==> src/rtl/lcd8080_ctrl_pkg.sv <==
// Shared definitions for the i8080 host bus to RGB pixel FIFO bridge:
// command codes, the synchronized bus bundle and the frame size helper.
package lcd8080_ctrl_pkg;

    localparam logic [7:0] CMD_SWRESET = 8'h01;
    localparam logic [7:0] CMD_DISPOFF = 8'h28;
    localparam logic [7:0] CMD_DISPON  = 8'h29;
    localparam logic [7:0] CMD_RAMWR   = 8'h2C;

    typedef struct packed {
        logic       rs;
        logic       we;
        logic [7:0] data;
    } j80_bus_t;

    function automatic int frame_bytes(input int h_res, input int v_res, input int bpp);
        return h_res * v_res * bpp;
    endfunction

endpackage

==> src/rtl/lcd8080_ctrl_if.sv <==
// i8080-style host bus: strobe, select, write enable, data byte and ready.
interface lcd8080_ctrl_if;

    logic       J80_CLK;
    logic       J80_RS;
    logic       J80_We;
    logic       J80_Re;
    logic [7:0] J80_Data;

    modport master (output J80_CLK, output J80_RS, output J80_We, output J80_Data, input J80_Re);
    modport slave  (input J80_CLK, input J80_RS, input J80_We, input J80_Data, output J80_Re);

endinterface

==> src/rtl/lcd8080_ctrl_j80_sync.sv <==
// Two-flop synchronizer followed by a third register stage. With EDGE=1 the
// output is a one-cycle rising-edge pulse, otherwise the delayed level.
module lcd8080_ctrl_j80_sync #(
    parameter int W    = 1,
    parameter bit EDGE = 1'b0
) (
    input  logic         clk,
    input  logic         rst_n,
    input  logic [W-1:0] d_i,
    output logic [W-1:0] q_o
);

    logic [W-1:0] s1_q, s1_d;
    logic [W-1:0] s2_q, s2_d;
    logic [W-1:0] s3_q, s3_d;

    // Next-state for the synchronizer chain.
    always_comb begin
        s1_d = d_i;
        s2_d = s1_q;
        s3_d = s2_q;
    end

    // Synchronizer chain registers.
    always_ff @(posedge clk or negedge rst_n) begin
        if (!rst_n) begin
            s1_q <= {W{1'b0}};
            s2_q <= {W{1'b0}};
            s3_q <= {W{1'b0}};
        end else begin
            s1_q <= s1_d;
            s2_q <= s2_d;
            s3_q <= s3_d;
        end
    end

    // The third stage doubles as the previous-value register for edge detect,
    // so the level output lines up in time with the edge pulse.
    generate
        if (EDGE) begin : g_edge
            logic [W-1:0] rise_q, rise_d;

            always_comb begin
                rise_d = s2_q & ~s3_q;
            end

            always_ff @(posedge clk or negedge rst_n) begin
                if (!rst_n) begin
                    rise_q <= {W{1'b0}};
                end else begin
                    rise_q <= rise_d;
                end
            end

            assign q_o = rise_q;
        end else begin : g_level
            assign q_o = s3_q;
        end
    endgenerate

endmodule

==> src/rtl/lcd8080_ctrl.sv <==
// i8080 host bus to RGB pixel FIFO bridge: decodes command bytes, drives the
// backlight and frame window, and forwards pixel bytes while a frame is open.
module lcd8080_ctrl
    import lcd8080_ctrl_pkg::*;
#(
    parameter int H_RES           = 800,
    parameter int V_RES           = 480,
    parameter int BYTES_PER_PIXEL = 2
) (
    input  logic               CLK,
    input  logic               nRST,
    lcd8080_ctrl_if.slave      host,
    output logic               FIFOWe,
    output logic               FIFO_WClk,
    output logic               LCD_BL,
    output logic               FrameCtrl,
    output logic [7:0]         RGBData
);

    localparam int FRAME_BYTES = frame_bytes(H_RES, V_RES, BYTES_PER_PIXEL);
    localparam int CNT_W       = $clog2(FRAME_BYTES + 1);
    localparam logic [CNT_W-1:0] CNT_LAST = CNT_W'(FRAME_BYTES);
    localparam logic [CNT_W-1:0] CNT_ZERO = {CNT_W{1'b0}};
    localparam logic [CNT_W-1:0] CNT_ONE  = {{(CNT_W-1){1'b0}}, 1'b1};

    logic     strobe_s;
    j80_bus_t bus_pin_s;
    j80_bus_t bus_s;

    assign bus_pin_s = {host.J80_RS, host.J80_We, host.J80_Data};

    lcd8080_ctrl_j80_sync #(.W(1), .EDGE(1'b1)) u_sync_strobe (
        .clk   (CLK),
        .rst_n (nRST),
        .d_i   (host.J80_CLK),
        .q_o   (strobe_s)
    );

    lcd8080_ctrl_j80_sync #(.W($bits(j80_bus_t)), .EDGE(1'b0)) u_sync_bus (
        .clk   (CLK),
        .rst_n (nRST),
        .d_i   (bus_pin_s),
        .q_o   (bus_s)
    );

    logic             ready_q,  ready_d;
    logic             busy_q,   busy_d;
    logic             fifowe_q, fifowe_d;
    logic             wclk_q,   wclk_d;
    logic             bl_q,     bl_d;
    logic             frame_q,  frame_d;
    logic [7:0]       rgb_q,    rgb_d;
    logic [CNT_W-1:0] cnt_q,    cnt_d;

    // Command decode, pixel forwarding and ready/FIFO clock sequencing.
    always_comb begin
        ready_d  = ~(strobe_s | busy_q);
        busy_d   = strobe_s;
        wclk_d   = fifowe_q;
        fifowe_d = 1'b0;
        bl_d     = bl_q;
        frame_d  = frame_q;
        rgb_d    = rgb_q;
        cnt_d    = cnt_q;
        if (strobe_s && bus_s.we) begin
            if (!bus_s.rs) begin
                frame_d = 1'b0;
                case (bus_s.data)
                    CMD_DISPON:  bl_d = 1'b1;
                    CMD_DISPOFF: bl_d = 1'b0;
                    CMD_RAMWR: begin
                        frame_d = 1'b1;
                        cnt_d   = CNT_ZERO;
                    end
                    CMD_SWRESET: begin
                        bl_d  = 1'b0;
                        cnt_d = CNT_ZERO;
                    end
                    default:     bl_d = bl_q;
                endcase
            end else if (frame_q && (cnt_q != CNT_LAST)) begin
                // The last byte of the frame closes the window on the same edge.
                fifowe_d = 1'b1;
                rgb_d    = bus_s.data;
                cnt_d    = cnt_q + CNT_ONE;
                if (cnt_d == CNT_LAST) begin
                    frame_d = 1'b0;
                end else begin
                    frame_d = frame_q;
                end
            end else begin
                fifowe_d = 1'b0;
            end
        end else begin
            fifowe_d = 1'b0;
        end
    end

    // State and output registers.
    always_ff @(posedge CLK or negedge nRST) begin
        if (!nRST) begin
            ready_q  <= 1'b0;
            busy_q   <= 1'b0;
            fifowe_q <= 1'b0;
            wclk_q   <= 1'b0;
            bl_q     <= 1'b0;
            frame_q  <= 1'b0;
            rgb_q    <= 8'h00;
            cnt_q    <= CNT_ZERO;
        end else begin
            ready_q  <= ready_d;
            busy_q   <= busy_d;
            fifowe_q <= fifowe_d;
            wclk_q   <= wclk_d;
            bl_q     <= bl_d;
            frame_q  <= frame_d;
            rgb_q    <= rgb_d;
            cnt_q    <= cnt_d;
        end
    end

    // Ready drops already in the strobe cycle, ahead of the registered busy state.
    assign host.J80_Re = ready_q & ~strobe_s;
    assign FIFOWe      = fifowe_q;
    assign FIFO_WClk   = wclk_q;
    assign LCD_BL      = bl_q;
    assign FrameCtrl   = frame_q;
    assign RGBData     = rgb_q;

endmodule

==> src/flat_wrapper.sv <==
// flat-port wrapper written by rule: the top's interface ports become plain ports
module lcd8080_ctrl_flat import lcd8080_ctrl_pkg::*;
#(
    parameter int H_RES           = 800,
    parameter int V_RES           = 480,
    parameter int BYTES_PER_PIXEL = 2
)
  (CLK, nRST, FIFOWe, FIFO_WClk, LCD_BL, FrameCtrl, RGBData, host_J80_CLK, host_J80_RS, host_J80_We, host_J80_Data, host_J80_Re);
  lcd8080_ctrl_if host_i ();
  input  logic CLK;
  input  logic nRST;
  output logic FIFOWe;
  output logic FIFO_WClk;
  output logic LCD_BL;
  output logic FrameCtrl;
  output logic [7:0] RGBData;
  input wire logic [$bits(host_i.J80_CLK)-1:0] host_J80_CLK;
  input wire logic [$bits(host_i.J80_RS)-1:0] host_J80_RS;
  input wire logic [$bits(host_i.J80_We)-1:0] host_J80_We;
  input wire logic [$bits(host_i.J80_Data)-1:0] host_J80_Data;
  output wire logic [$bits(host_i.J80_Re)-1:0] host_J80_Re;
  assign host_i.J80_CLK = host_J80_CLK;
  assign host_i.J80_RS = host_J80_RS;
  assign host_i.J80_We = host_J80_We;
  assign host_i.J80_Data = host_J80_Data;
  assign host_J80_Re = host_i.J80_Re;
  lcd8080_ctrl #(.H_RES(H_RES), .V_RES(V_RES), .BYTES_PER_PIXEL(BYTES_PER_PIXEL)) u_core (.CLK(CLK), .nRST(nRST), .host(host_i), .FIFOWe(FIFOWe), .FIFO_WClk(FIFO_WClk), .LCD_BL(LCD_BL), .FrameCtrl(FrameCtrl), .RGBData(RGBData));
endmodule
==> config.mk <==
export PLATFORM = asap7
export DESIGN_NAME = lcd8080_ctrl_flat
export DESIGN_NICKNAME = d
export VERILOG_FILES = /design/src/rtl/lcd8080_ctrl_pkg.sv /design/src/rtl/lcd8080_ctrl_if.sv /design/src/rtl/lcd8080_ctrl_j80_sync.sv /design/src/rtl/lcd8080_ctrl.sv /design/src/flat_wrapper.sv
export SDC_FILE = /design/constraint.sdc
export NUM_CORES = 1
export LEC_CHECK = 0
export ABC_CLOCK_PERIOD_IN_PS = 1000
export BUFFER_PORTS_ARGS = -buffer_cell BUFx2_ASAP7_75t_R
export CORE_ASPECT_RATIO = 1.5
export CORE_MARGIN = 1.5
export CORE_UTILIZATION = 30
export CORNER = TC
export CTS_BUF_LIST = BUFx4_ASAP7_75t_R BUFx8_ASAP7_75t_R BUFx16f_ASAP7_75t_R
export CTS_CLUSTER_DIAMETER = 20
export DETAILED_ROUTE_END_ITERATION = 16
export GPL_ROUTABILITY_DRIVEN = 1
export GPL_TIMING_DRIVEN = 0
export PLACE_DENSITY = 0.6
export SLEW_MARGIN = 30
export SYNTH_ARGS = -nofsm -noshare
export SYNTH_HDL_FRONTEND = slang
export SYNTH_SLANG_ARGS = --single-unit
==> constraint.sdc <==
# times in ps, capacitances in fF
create_clock -name CLK -period 1000 [get_ports CLK]
set_input_delay 50 -clock CLK [delete_from_list [all_inputs] [get_ports CLK]]
set_output_delay 50 -clock CLK [all_outputs]
set_load 2 [all_outputs]
==> metrics.csv, run 1 <==
metric,value,unit
worstHoldPathType,in -> async,
endpoint_kind,flop,
start_util,0.306,
grt_usage,0.0395,
avgSynthCellArea,0.167,um^2
final_nets,395,
first_iter_violations,53,
syn-instance-count,252,
critical_path_class,reg -> reg,
core,138,um^2
n_fill_cell,657,
fin_crit,402,ps
diodes,0,
slowest_delay,65,ps
combinationalPowerShare,0.073,
grt_overflow_total,0,
cp_common_cell,BUFx6f,
drc,0,
boundaryPins,26,
pwr-share-seq,0.472,
clkTransAtPathRegs,23,ps
ys_ff_latch,68,
setup_tns,0,ps
rows,53,
area_growth,28.4,%
slowest_stage,OR5x2,
setup_viol_count_final,0,
finalHoldViolCount,0,
startpoint_type,flop,
numPortBuffers,25,
synth.largest_area_cell,DFFASRHQNx1,
async_reset_ff_frac,1.00,
viasPerCell,5.22,
cts_made_buffers,9,
seq_area_frac_synth,0.612,
skew,4.25,ps
intPower,0.0000844,W
die_y,17.5,um
slew_viol_final,0,
finalCritPeriodShare,0.402,
synth_area_leaders,"DFFASRHQNx1, INVx1, OAI21x1",
wl_m2,241,um
worst_pin_slew,68.0,ps
cap_violations,0,
final_util,0.393,
pwr-share-clk,0.455,
powerDensity,2230,nW/um^2
drive_gt1_frac,0.289,
swShare,0.300,
drt_wl_total,688,um
slew_headroom,0.788,
cp.arrival,446,ps
cts_repair_resize_count,0,
synth_cell_types,33,
final-seq-area,25.8,um^2
crit_required,1044,ps
grt_start_max_net_pins,69,
crit_family,simple AND/OR/NAND/NOR gates,
die_w,12.7,um
crit_buf_inv,2,
grt_pass1_wl,1130,um
fin_hold_ws,12.8,ps
design_power_total,0.000121,W
hpwl,488,um
clockBufferDepth,2,
vdd_drop_max,0.000689,V
cts.htree.levels,3,
crit_path_max_fanout,9,
vias,2573,
rsz0062_at_grt,no,
switching_power,0.0000362,W
dr_wl_m3,389,um
synthTopCellsByCount,"DFFASRHQNx1, INVx1, OA21x2, OAI21x1, NAND2x1",
multi_input_area,13.2,um^2
cts_tree,built,
worstPathCellList,BUFx6f > OR5x2 > OR5x1 > BUFx6f > OAI21x1 > AND5x1 > AND5x2 > OA211x2 > AO21x2,
netlist_area,42.1,um^2
fmax,2490,MHz
detail-route-antenna-nets,0,
cts_root_buf,BUFx4,
gp_congestion,0.555,
grt_pass1_vias,2407,
ys.flop_type,DFFASRHQNx1,
clkLatencyLatePin,62,ps
yosysWarningCount,1,
wl_per_cell,1.40,um
synth_top_area_frac,0.612,
cts_setup_buffers,0,
p_leak,36.6,nW
clock-sinks,68,
dr_wl_m4,34,um
die_area,222,um^2
first_pass_iters,2,
status,"complete, no violations",
yosysMostFrequentCell,DFFASRHQNx1,
==> state kept, by name (all words and copies together) (netlist names), 8 cells and up <==
register                count
u_core.RGBData              8
u_core.cnt_q               20
u_core.u_sync_bus.q_o      10
u_core.u_sync_bus.s1_q     10
u_core.u_sync_bus.s2_q     10
==> metal layers <==
layer	up-vias	share of wire	GRT usage
M6	0	0	0
M7	-	0	0
M3	81	0.57	0.0891
M1	1022	-	-
M4	22	0.049	0.0101
M5	0	0.033	0.0186
M2	1448	0.35	0.0736
==> area by class of cell <==
type,count,area share
clock buffer,11,0.0235
sequential,68,0.477
multi-input combinational,124,0.243
timing repair buffer,52,0.0784
tap,106,0.0571
tie,68,0.0550
clock inverter,5,0.00782
inverter,49,0.0396
buffer,10,0.0186
==> cells by family after synthesis <==
| group | count (synthesis) | synth area share |
|---|---|---|
| compound gates | 58 | 0.151 |
| simple gates | 64 | 0.154 |
| buf+inv | 59 | 0.0747 |
| flops | 68 | 0.612 |
| other cells | 1 | 0.00104 |
| xor+xnor | 2 | 0.00796 |
==> tightest hold or removal path, stage by stage <==
cell,delay [ps]
BUFx2,13
BUFx2,16
BUFx3,29
==> repair_timing <==
item,4_1_cts,5_1_grt
endpoints found under the hold margin,11,28
hold buffers,11,14
endpoints found under the setup margin,0,0
==> final timing paths <==
path | start | endpoint | slack (ps) | cells past startpoint
worst max-delay path | u_core.cnt_q[0]$_DFFE_PN0P_ | u_core.FrameCtrl$_DFFE_PN0P_ | 598 | 9
worst min-delay path | nRST | u_core.cnt_q[6]$_DFFE_PN0P_ | 13 | 3
worst max register to register | u_core.cnt_q[0]$_DFFE_PN0P_ | u_core.FrameCtrl$_DFFE_PN0P_ | 598 | 9
worst min register to register | u_core.u_sync_bus.s2_q[5]$_DFF_PN0_ | u_core.u_sync_bus.q_o[5]$_DFF_PN0_ | 42 | 1
max in group asynchronous | nRST | u_core.u_sync_bus.s2_q[5]$_DFF_PN0_ | 891 | 5
min in group CLK | host_J80_Data[5] | u_core.u_sync_bus.s1_q[5]$_DFF_PN0_ | 20 | 3
==> placed cells by master, fill, tap and decap left out, types with 2 or more instances in the layout <==
cell type	count
AO22x1	2
OR3x1	9
AND2x2	4
AND5x1	3
BUFx3	2
OR4x1	8
INVx3	3
OR5x1	5
BUFx8	2
OAI21x1	17
OA21x2	17
BUFx6f	3
BUFx2	54
OR2x2	6
TIEHIx1	68
INVx1	49
AO21x1	10
AOI21x1	6
BUFx4	9
AO32x1	3
INVx5	2
AND4x1	2
NAND2x1	15
NOR2x1	5
DFFASRHQNx1	68
NOR3x1	2
==> power by group through the flow <==
stage | Combinational, W | Sequential, W | Clock [W]
global placement | 0.00000633 | 0.0000586 | 0
CTS | 0.00000716 | 0.0000570 | 0.0000565
finish | 0.00000881 | 0.0000570 | 0.0000549
global route | 0.00000953 | 0.0000571 | 0.0000588
floorplan | 0.00000370 | 0.0000585 | 0
detailed placement | 0.00000646 | 0.0000586 | 0
==> per-stage QoR <==
step / std cells / instance area (um^2) / setup WS [ps]
floorplan: 319 / 45.1 / 621
global placement: 450 / 50.0 / 606
detailed placement: 450 / 50.0 / 608
CTS: 477 / 52.5 / 600
global route: 493 / 54.1 / 592
finish: 493 / 54.1 / 598
Power figures use the tool's default switching activity.
==> run 2, diff against run 1 <==
--- a/config.mk
+++ b/config.mk
@@ -5,7 +5,8 @@
 export SDC_FILE = /design/constraint.sdc
 export NUM_CORES = 1
 export LEC_CHECK = 0
-export ABC_CLOCK_PERIOD_IN_PS = 1000
+export ABC_AREA = 1
+export ABC_CLOCK_PERIOD_IN_PS = 330
 export BUFFER_PORTS_ARGS = -buffer_cell BUFx2_ASAP7_75t_R
 export CORE_ASPECT_RATIO = 1.5
 export CORE_MARGIN = 1.5
@@ -16,7 +17,7 @@
 export DETAILED_ROUTE_END_ITERATION = 16
 export GPL_ROUTABILITY_DRIVEN = 1
 export GPL_TIMING_DRIVEN = 0
-export PLACE_DENSITY = 0.6
+export PLACE_DENSITY = 0.61
 export SLEW_MARGIN = 30
 export SYNTH_ARGS = -nofsm -noshare
 export SYNTH_HDL_FRONTEND = slang
==> constraint.sdc (replaced) <==
# times in ps, capacitances in fF
create_clock -name CLK -period 330 [get_ports CLK]
set_input_delay 16.5 -clock CLK [delete_from_list [all_inputs] [get_ports CLK]]
set_output_delay 16.5 -clock CLK [all_outputs]
set_load 2 [all_outputs]
==> run 2 against run 1 <==
  * Clock skew down 0.16 ps
  * Routed wire length up 31%
  * Flip-flop and latch count unchanged
  * Critical path depth up 3
  * Register-to-register slack worse by 590 ps
  * Die area up 14%
  * Sequential power rose to 3.0 times the previous value
  * Maximum frequency up 25%
  * Critical path type unchanged
==> metrics.csv, run 2 <==
metric,value,unit,change
detail-route-antenna-nets,0,,unchanged
fin_crit,321,ps,-80.7 ps
finalCritPeriodShare,0.974,,+0.572
rsz0062_at_grt,yes,,
cp-startpoint,u_core.cnt_q[5]$_DFFE_PN0P_,,
r2r_slack,9,ps,-589 ps
rr_worst_depth,12,,+3
synth.largest_area_cell,DFFASRHQNx1,,
clkTransAtPathRegs,23,ps,about the same
cts_made_buffers,9,,unchanged
ys_ff_latch,68,,unchanged
vias,3182,,+24%
critical_path_class,reg -> reg,,
layout_common_cells,"DFFASRHQNx1, TIEHIx1, BUFx2",,
async_reset_ff_frac,1.00,,unchanged
crit_path_max_fanout,5,,-4
grt_start_max_net_pins,69,,unchanged
multi_input_area,19.3,um^2,+47%
largest_reg_flops,20,,unchanged
grt_pass1_vias,3021,,+26%
numPortBuffers,25,,unchanged
synth_cell_types,30,,-9.1%
drt_wl_total,904,um,+31%
setup_slack,8.72,ps,-589 ps
viasPerCell,5.29,,+1.4%
start_util,0.308,,+0.00136
worst_pin_slew,61.2,ps,-6.83 ps
n_fill_cell,793,,+21%
design_power_total,0.000354,W,+190%
status,"complete, no violations",,
finalHoldViolCount,0,,unchanged
fmax,3110,MHz,+25%
clkLatencyLatePin,62,ps,about the same
dr_wl_m4,56,um,+65%
die_area,252,um^2,+14%
boundaryPins,26,,unchanged
wl_m2,305,um,+27%
ys.flop_type,DFFASRHQNx1,,
setup_tns,0,ps,unchanged
setup_viol_count_final,0,,unchanged
cap_violations,0,,unchanged
powerDensity,5510,nW/um^2,+150%
holdPathStages,4,,
die_y,18.7,um,+6.8%
wl_per_cell,1.50,um,+7.8%
worstHoldPathType,in -> reg,,
netlist_area,49.4,um^2,+17%
die_w,13.5,um,+6.3%
final-seq-area,25.8,um^2,unchanged
cts_root_buf,BUFx4,,
cp.arrival,367,ps,-80 ps
yosysWarningCount,1,,unchanged
hpwl,650,um,+33%
rows,57,,+7.5%
synth_area_leaders,"DFFASRHQNx1, NOR2x1, INVx1",,
p_leak,47.6,nW,+30%
dr_wl_m3,524,um,+35%
slew_headroom,0.809,,+0.0214
core,160,um^2,+17%
grt_overflow_total,0,,unchanged
min-delay-start,host_J80_Data[2],,
drive_gt1_frac,0.322,,+0.0330
skew,4.08,ps,-0.163 ps
first_pass_iters,2,,unchanged
diodes,0,,unchanged
slew_viol_final,0,,unchanged
area_growth,30.1,%,
first_iter_violations,45,,-15%
grt_usage,0.0455,,+0.00603
fin_hold_ws,4.19,ps,-8.57 ps
clock-sinks,68,,unchanged
startpoint_type,flop,,
r2r-start,u_core.cnt_q[5]$_DFFE_PN0P_,,
cts_tree,built,,
syn-instance-count,322,,+28%
clockBufferDepth,2,,unchanged
yosysMostFrequentCell,DFFASRHQNx1,,
seq_area_frac_synth,0.522,,-0.0895
avgSynthCellArea,0.153,um^2,-8.3%
pre_cts_slack,-2.74,ps,-610 ps
cts.htree.levels,3,,unchanged
largest_register,u_core.cnt_q,,
endpoint_kind,flop,,
drc,0,,unchanged
crit_required,375,ps,-669 ps
final_nets,496,,+26%
synth_top_area_frac,0.522,,-0.0895
synthTopCellsByCount,"DFFASRHQNx1, INVx1, NOR2x1, NAND2x1, OAI21x1",,
vdd_drop_max,0.00182,V,+160%
gp_congestion,0.548,,-1.2%
grt_pass1_wl,1470,um,+29%
[run 2: changes by cell type in the layout (fill, tap and decap cells not counted), moves of 7 or more]
cell     previous run  this run
OR4x1               8         0
BUFx6f              3        10
NOR2x2              0         9
OA21x2             17         3
AND3x1              1         9
NOR2x1              5        33
BUFx2              54        65
INVx1              49        63
NAND2x1            15        28
NAND2x2             0        11
BUFx3               2        15
[run 2: final timing paths]
kind	to
hold / removal	u_core.u_sync_bus.s1_q[2]$_DFF_PN0_
setup reg to reg	u_core.FrameCtrl$_DFFE_PN0P_
hold reg to reg	u_core.u_sync_bus.q_o[1]$_DFF_PN0_
min in group asynchronous	u_core.u_sync_bus.q_o[7]$_DFF_PN0_
setup / recovery	u_core.FrameCtrl$_DFFE_PN0P_
max in group asynchronous	u_core.cnt_q[10]$_DFFE_PN0P_
[run 2: per-layer routing]
metal	vias to the layer above	GRT usage	part of all wire
M7	-	0	0
M5	0	0.0137	0.020
M3	114	0.104	0.58
M2	1809	0.0855	0.34
M6	0	0	0
M4	17	0.0166	0.062
M1	1242	-	-
[run 2: kinds of logic (layout without fill, tap and decap cells)]
logic type,Yosys count,in the layout,share of synthesized area
AND/OR/NAND/NOR,123,123,0.265
other,1,68,0.000886
XOR/XNOR,5,5,0.0162
buffers and inverters,78,176,0.0871
AO/OA/AOI/OAI,47,47,0.109
flip-flops,68,68,0.522
[run 2: through the flow]
stage / utilization / instances / cell area (um^2)
4_1_cts: 0.386 / 582 / 61.9
3_3_place_gp: 0.358 / 528 / 57.4
6_report: 0.400 / 601 / 64.2
3_5_place_dp: 0.358 / 528 / 57.4
2_1_floorplan: - / 389 / 52.3
5_1_grt: 0.400 / 601 / 64.2
[run 2: layout make-up]
cell class	instances	area share
Clock buffer	11	0.0175
Multi-Input combinational cell	175	0.301
Sequential cell	68	0.401
Timing Repair Buffer	83	0.110
Tie cell	68	0.0463
Inverter	68	0.0479
Clock inverter	4	0.00500
Tap cell	114	0.0518
Buffer	10	0.0191
[run 2: report_power, final]
group | internal [W] | switching [W] | total (W)
clock | 0.0000649 | 0.0000865 | 0.000151
combinational | 0.0000129 | 0.0000176 | 0.0000306
sequential | 0.000169 | 0.00000307 | 0.000172
[run 2: repair_timing]
action                                  CTS  global route
endpoints found under the setup margin    1             8
pin swaps                                 0             7
hold buffers                             34             5
setup buffers                             5            12
gates resized for setup                   0             2
hold endpoints to repair                 79            39
[run 2: critical path, stage by stage (launching register included)]
cell and delay, ps:
DFFASRHQNx1 79, NOR2x2 29, AND2x4 27, NAND2x2 21, NOR2x2 23, NAND2x2 25
NAND2x2 14, AND2x4 21, NAND2x2 13, INVx2 10, AOI21x1 12, NAND2x1 16
NAND2x2 11
==> run 3, diff against run 2 <==
--- a/config.mk
+++ b/config.mk
@@ -17,7 +17,6 @@
 export DETAILED_ROUTE_END_ITERATION = 16
 export GPL_ROUTABILITY_DRIVEN = 1
 export GPL_TIMING_DRIVEN = 0
-export PLACE_DENSITY = 0.61
 export SLEW_MARGIN = 30
 export SYNTH_ARGS = -nofsm -noshare
 export SYNTH_HDL_FRONTEND = slang
==> run 3 against run 2 <==
  * Clock power is 11% higher
  * Total power is 4.9% higher
  * First-iteration DRC count is 13% higher
  * Register-to-register slack hardly changed
  * Maximum frequency is 0.14% lower
  * Final cell count is 1.3% higher
  * Clock skew is 1.6 ps higher
  * Combinational power is 4% higher
  * Largest power group unchanged
  * Final area is 1.5% higher
  * Flip-flop and latch count stayed put
  * Critical path depth is 1 lower
  * Largest cell class unchanged
  * Hold slack hardly changed
==> metrics.csv, run 3 (synthesis results as in run 2) <==
metric,value,unit,change
crit-reg2reg-capture,u_core.FrameCtrl$_DFFE_PN0P_,,
die_area,252,um^2,unchanged
p_leak,48.2,nW,+1.2%
drt_wl_total,908,um,+0.44%
gp_congestion,0.544,,-0.84%
vias,3174,,-0.25%
start_util,0.308,,unchanged
grt_pass1_wl,1440,um,-1.6%
rsz0062_at_grt,yes,,
core,160,um^2,unchanged
die_w,13.5,um,unchanged
status,"complete, no violations",,
final_cells,609,,+1.3%
final_common_cell,BUFx2,,
dp_cells,528,,unchanged
die_y,18.7,um,unchanged
detail-route-antenna-nets,0,,unchanged
fin_crit,322,ps,+0.457 ps
r2r-start,u_core.cnt_q[7]$_DFFE_PN0P_,,
crit_end,u_core.FrameCtrl$_DFFE_PN0P_,,
area_growth,32.0,%,
pwr-share-clk,0.452,,+0.024
wl_per_cell,1.49,um,-0.88%
finalCritPeriodShare,0.975,,+0.00138
critical_path_class,reg -> reg,,
powerDensity,5690,nW/um^2,+3.4%
cts_root_buf,BUFx4,,
final_nets,503,,+1.4%
multi_input_area,19.5,um^2,+0.60%
largest_register,u_core.cnt_q,,
drive_gt1_frac,0.337,,+0.0150
grt_pass1_vias,3091,,+2.3%
clockBufferDepth,2,,unchanged
cap_violations,0,,unchanged
clock-sinks,68,,unchanged
boundaryPins,26,,unchanged
crit_required,376,ps,about the same
worst_pin_slew,65.9,ps,+4.75 ps
diodes,0,,unchanged
layout_common_cells,"BUFx2, DFFASRHQNx1, TIEHIx1",,
combinationalPowerShare,0.086,,about the same
startpoint_type,flop,,
grt_overflow_total,0,,unchanged
finalHoldViolCount,0,,unchanged
first_pass_iters,3,,+1
n_fill_cell,772,,-2.6%
largest_reg_flops,20,,unchanged
numPortBuffers,25,,unchanged
drc,0,,unchanged
setup_slack,8.27,ps,-0.457 ps
skew,5.68,ps,+1.60 ps
grt_usage,0.0444,,-0.00114
first_iter_violations,51,,+13%
intPower,0.000251,W,+2.0%
grt_start_max_net_pins,69,,unchanged
switching_power,0.000120,W,+12%
crit_path_max_fanout,4,,-1
cp-startpoint,u_core.cnt_q[7]$_DFFE_PN0P_,,
final-seq-area,25.8,um^2,unchanged
swShare,0.323,,+0.0194
slew_headroom,0.794,,-0.0148
cts.htree.levels,3,,unchanged
pwr-share-seq,0.462,,-0.023
clkLatencyLatePin,64,ps,+2 ps
viasPerCell,5.21,,-1.6%
final_util,0.406,,+0.00591
cts_made_buffers,9,,unchanged
hpwl,642,um,-1.1%
holdPathStages,4,,unchanged
r2r_slack,8,ps,about the same
rr_worst_depth,11,,-1
endpoint_kind,flop,,
slew_viol_final,0,,unchanged
vdd_drop_max,0.00208,V,+14%
pre_cts_slack,-1.87,ps,+0.876 ps
setup_viol_count_final,0,,unchanged
rows,57,,unchanged
cts_tree,built,,
cp.arrival,368,ps,about the same
clkTransAtPathRegs,27,ps,+5 ps
worstHoldPathType,in -> reg,,
fmax,3110,MHz,-0.14%
run 3: cell count changes in the layout (fill, tap and decap cells not counted), moves of 2 or more:
cell / before / now
BUFx2: 65 / 71
BUFx3: 15 / 18
BUFx4: 11 / 9
BUFx6f: 10 / 8
NOR2x1: 33 / 31
NOR2x2: 9 / 11
run 3: worst min-delay path by stage:
stage               slack (ps)        startpoint                                  end
finish                       4  host_J80_Data[2]  u_core.u_sync_bus.s1_q[2]$_DFF_PN0_
global route              0.07  host_J80_Data[6]  u_core.u_sync_bus.s1_q[6]$_DFF_PN0_
CTS                        0.4       host_J80_RS  u_core.u_sync_bus.s1_q[9]$_DFF_PN0_
detailed placement          22  host_J80_Data[5]  u_core.u_sync_bus.s1_q[5]$_DFF_PN0_
global placement            22      host_J80_CLK  u_core.u_sync_strobe.s1_q$_DFF_PN0_
floorplan                   -5              nRST              u_core.FIFOWe$_DFF_PN0_
run 3: critical path, stage by stage, from the launching register on:
cell,delay (ps)
DFFASRHQNx1,82
NOR2x1,34
NAND2x2,32
NOR2x2,23
NAND2x2,21
OAI21x1,16
NAND2x2,16
AND2x4,22
NAND2x2,11
OAI21x1,15
NAND2x1,14
NAND2x2,13
run 3: layout make-up:
type / instances / share of cell area
Sequential cell: 68 / 0.396
Clock buffer: 10 / 0.0168
Clock inverter: 6 / 0.0119
Multi-Input combinational cell: 175 / 0.299
Timing Repair Buffer: 90 / 0.114
Buffer: 10 / 0.0188
Tap cell: 114 / 0.0510
Inverter: 68 / 0.0472
Tie cell: 68 / 0.0456
run 3: timing repair:
item | in CTS | in global routing
hold buffers | 34 | 11
resized for setup | 0 | 4
endpoints found under the setup margin | 1 | 7
endpoints found under the hold margin | 79 | 44
pin swaps | 0 | 4
setup buffers | 3 | 15
run 3: metal layers:
metal,vias to the layer above,global-route usage,wire length (um)
M7,-,0,0
M6,0,0,0
M5,0,0.0110,14
M4,16,0.0161,59
M3,110,0.106,530
M2,1791,0.0806,303
M1,1257,-,-
run 3: power groups by stage:
stage                     Sequential, W  Clock, W  Combinational, W
final                          0.000172  0.000168         0.0000318
after global routing           0.000172  0.000179         0.0000340
after CTS                      0.000172  0.000170         0.0000268
after detailed placement       0.000177         0         0.0000202
after global placement         0.000177         0         0.0000198
after floorplan                0.000176         0         0.0000116
run 3: stage by stage:
stage	total power (W)	hold slack, ps	setup TNS [ps]	instance area (um^2)
final	0.000371	4.20	0	65.2
after global routing	0.000385	0.0687	-1.07	65.2
after CTS	0.000368	0.362	0	62.1
after detailed placement	0.000197	22.0	-1.87	57.4
after global placement	0.000197	22.0	-2.58	57.4
after floorplan	0.000188	-4.66	0	52.3
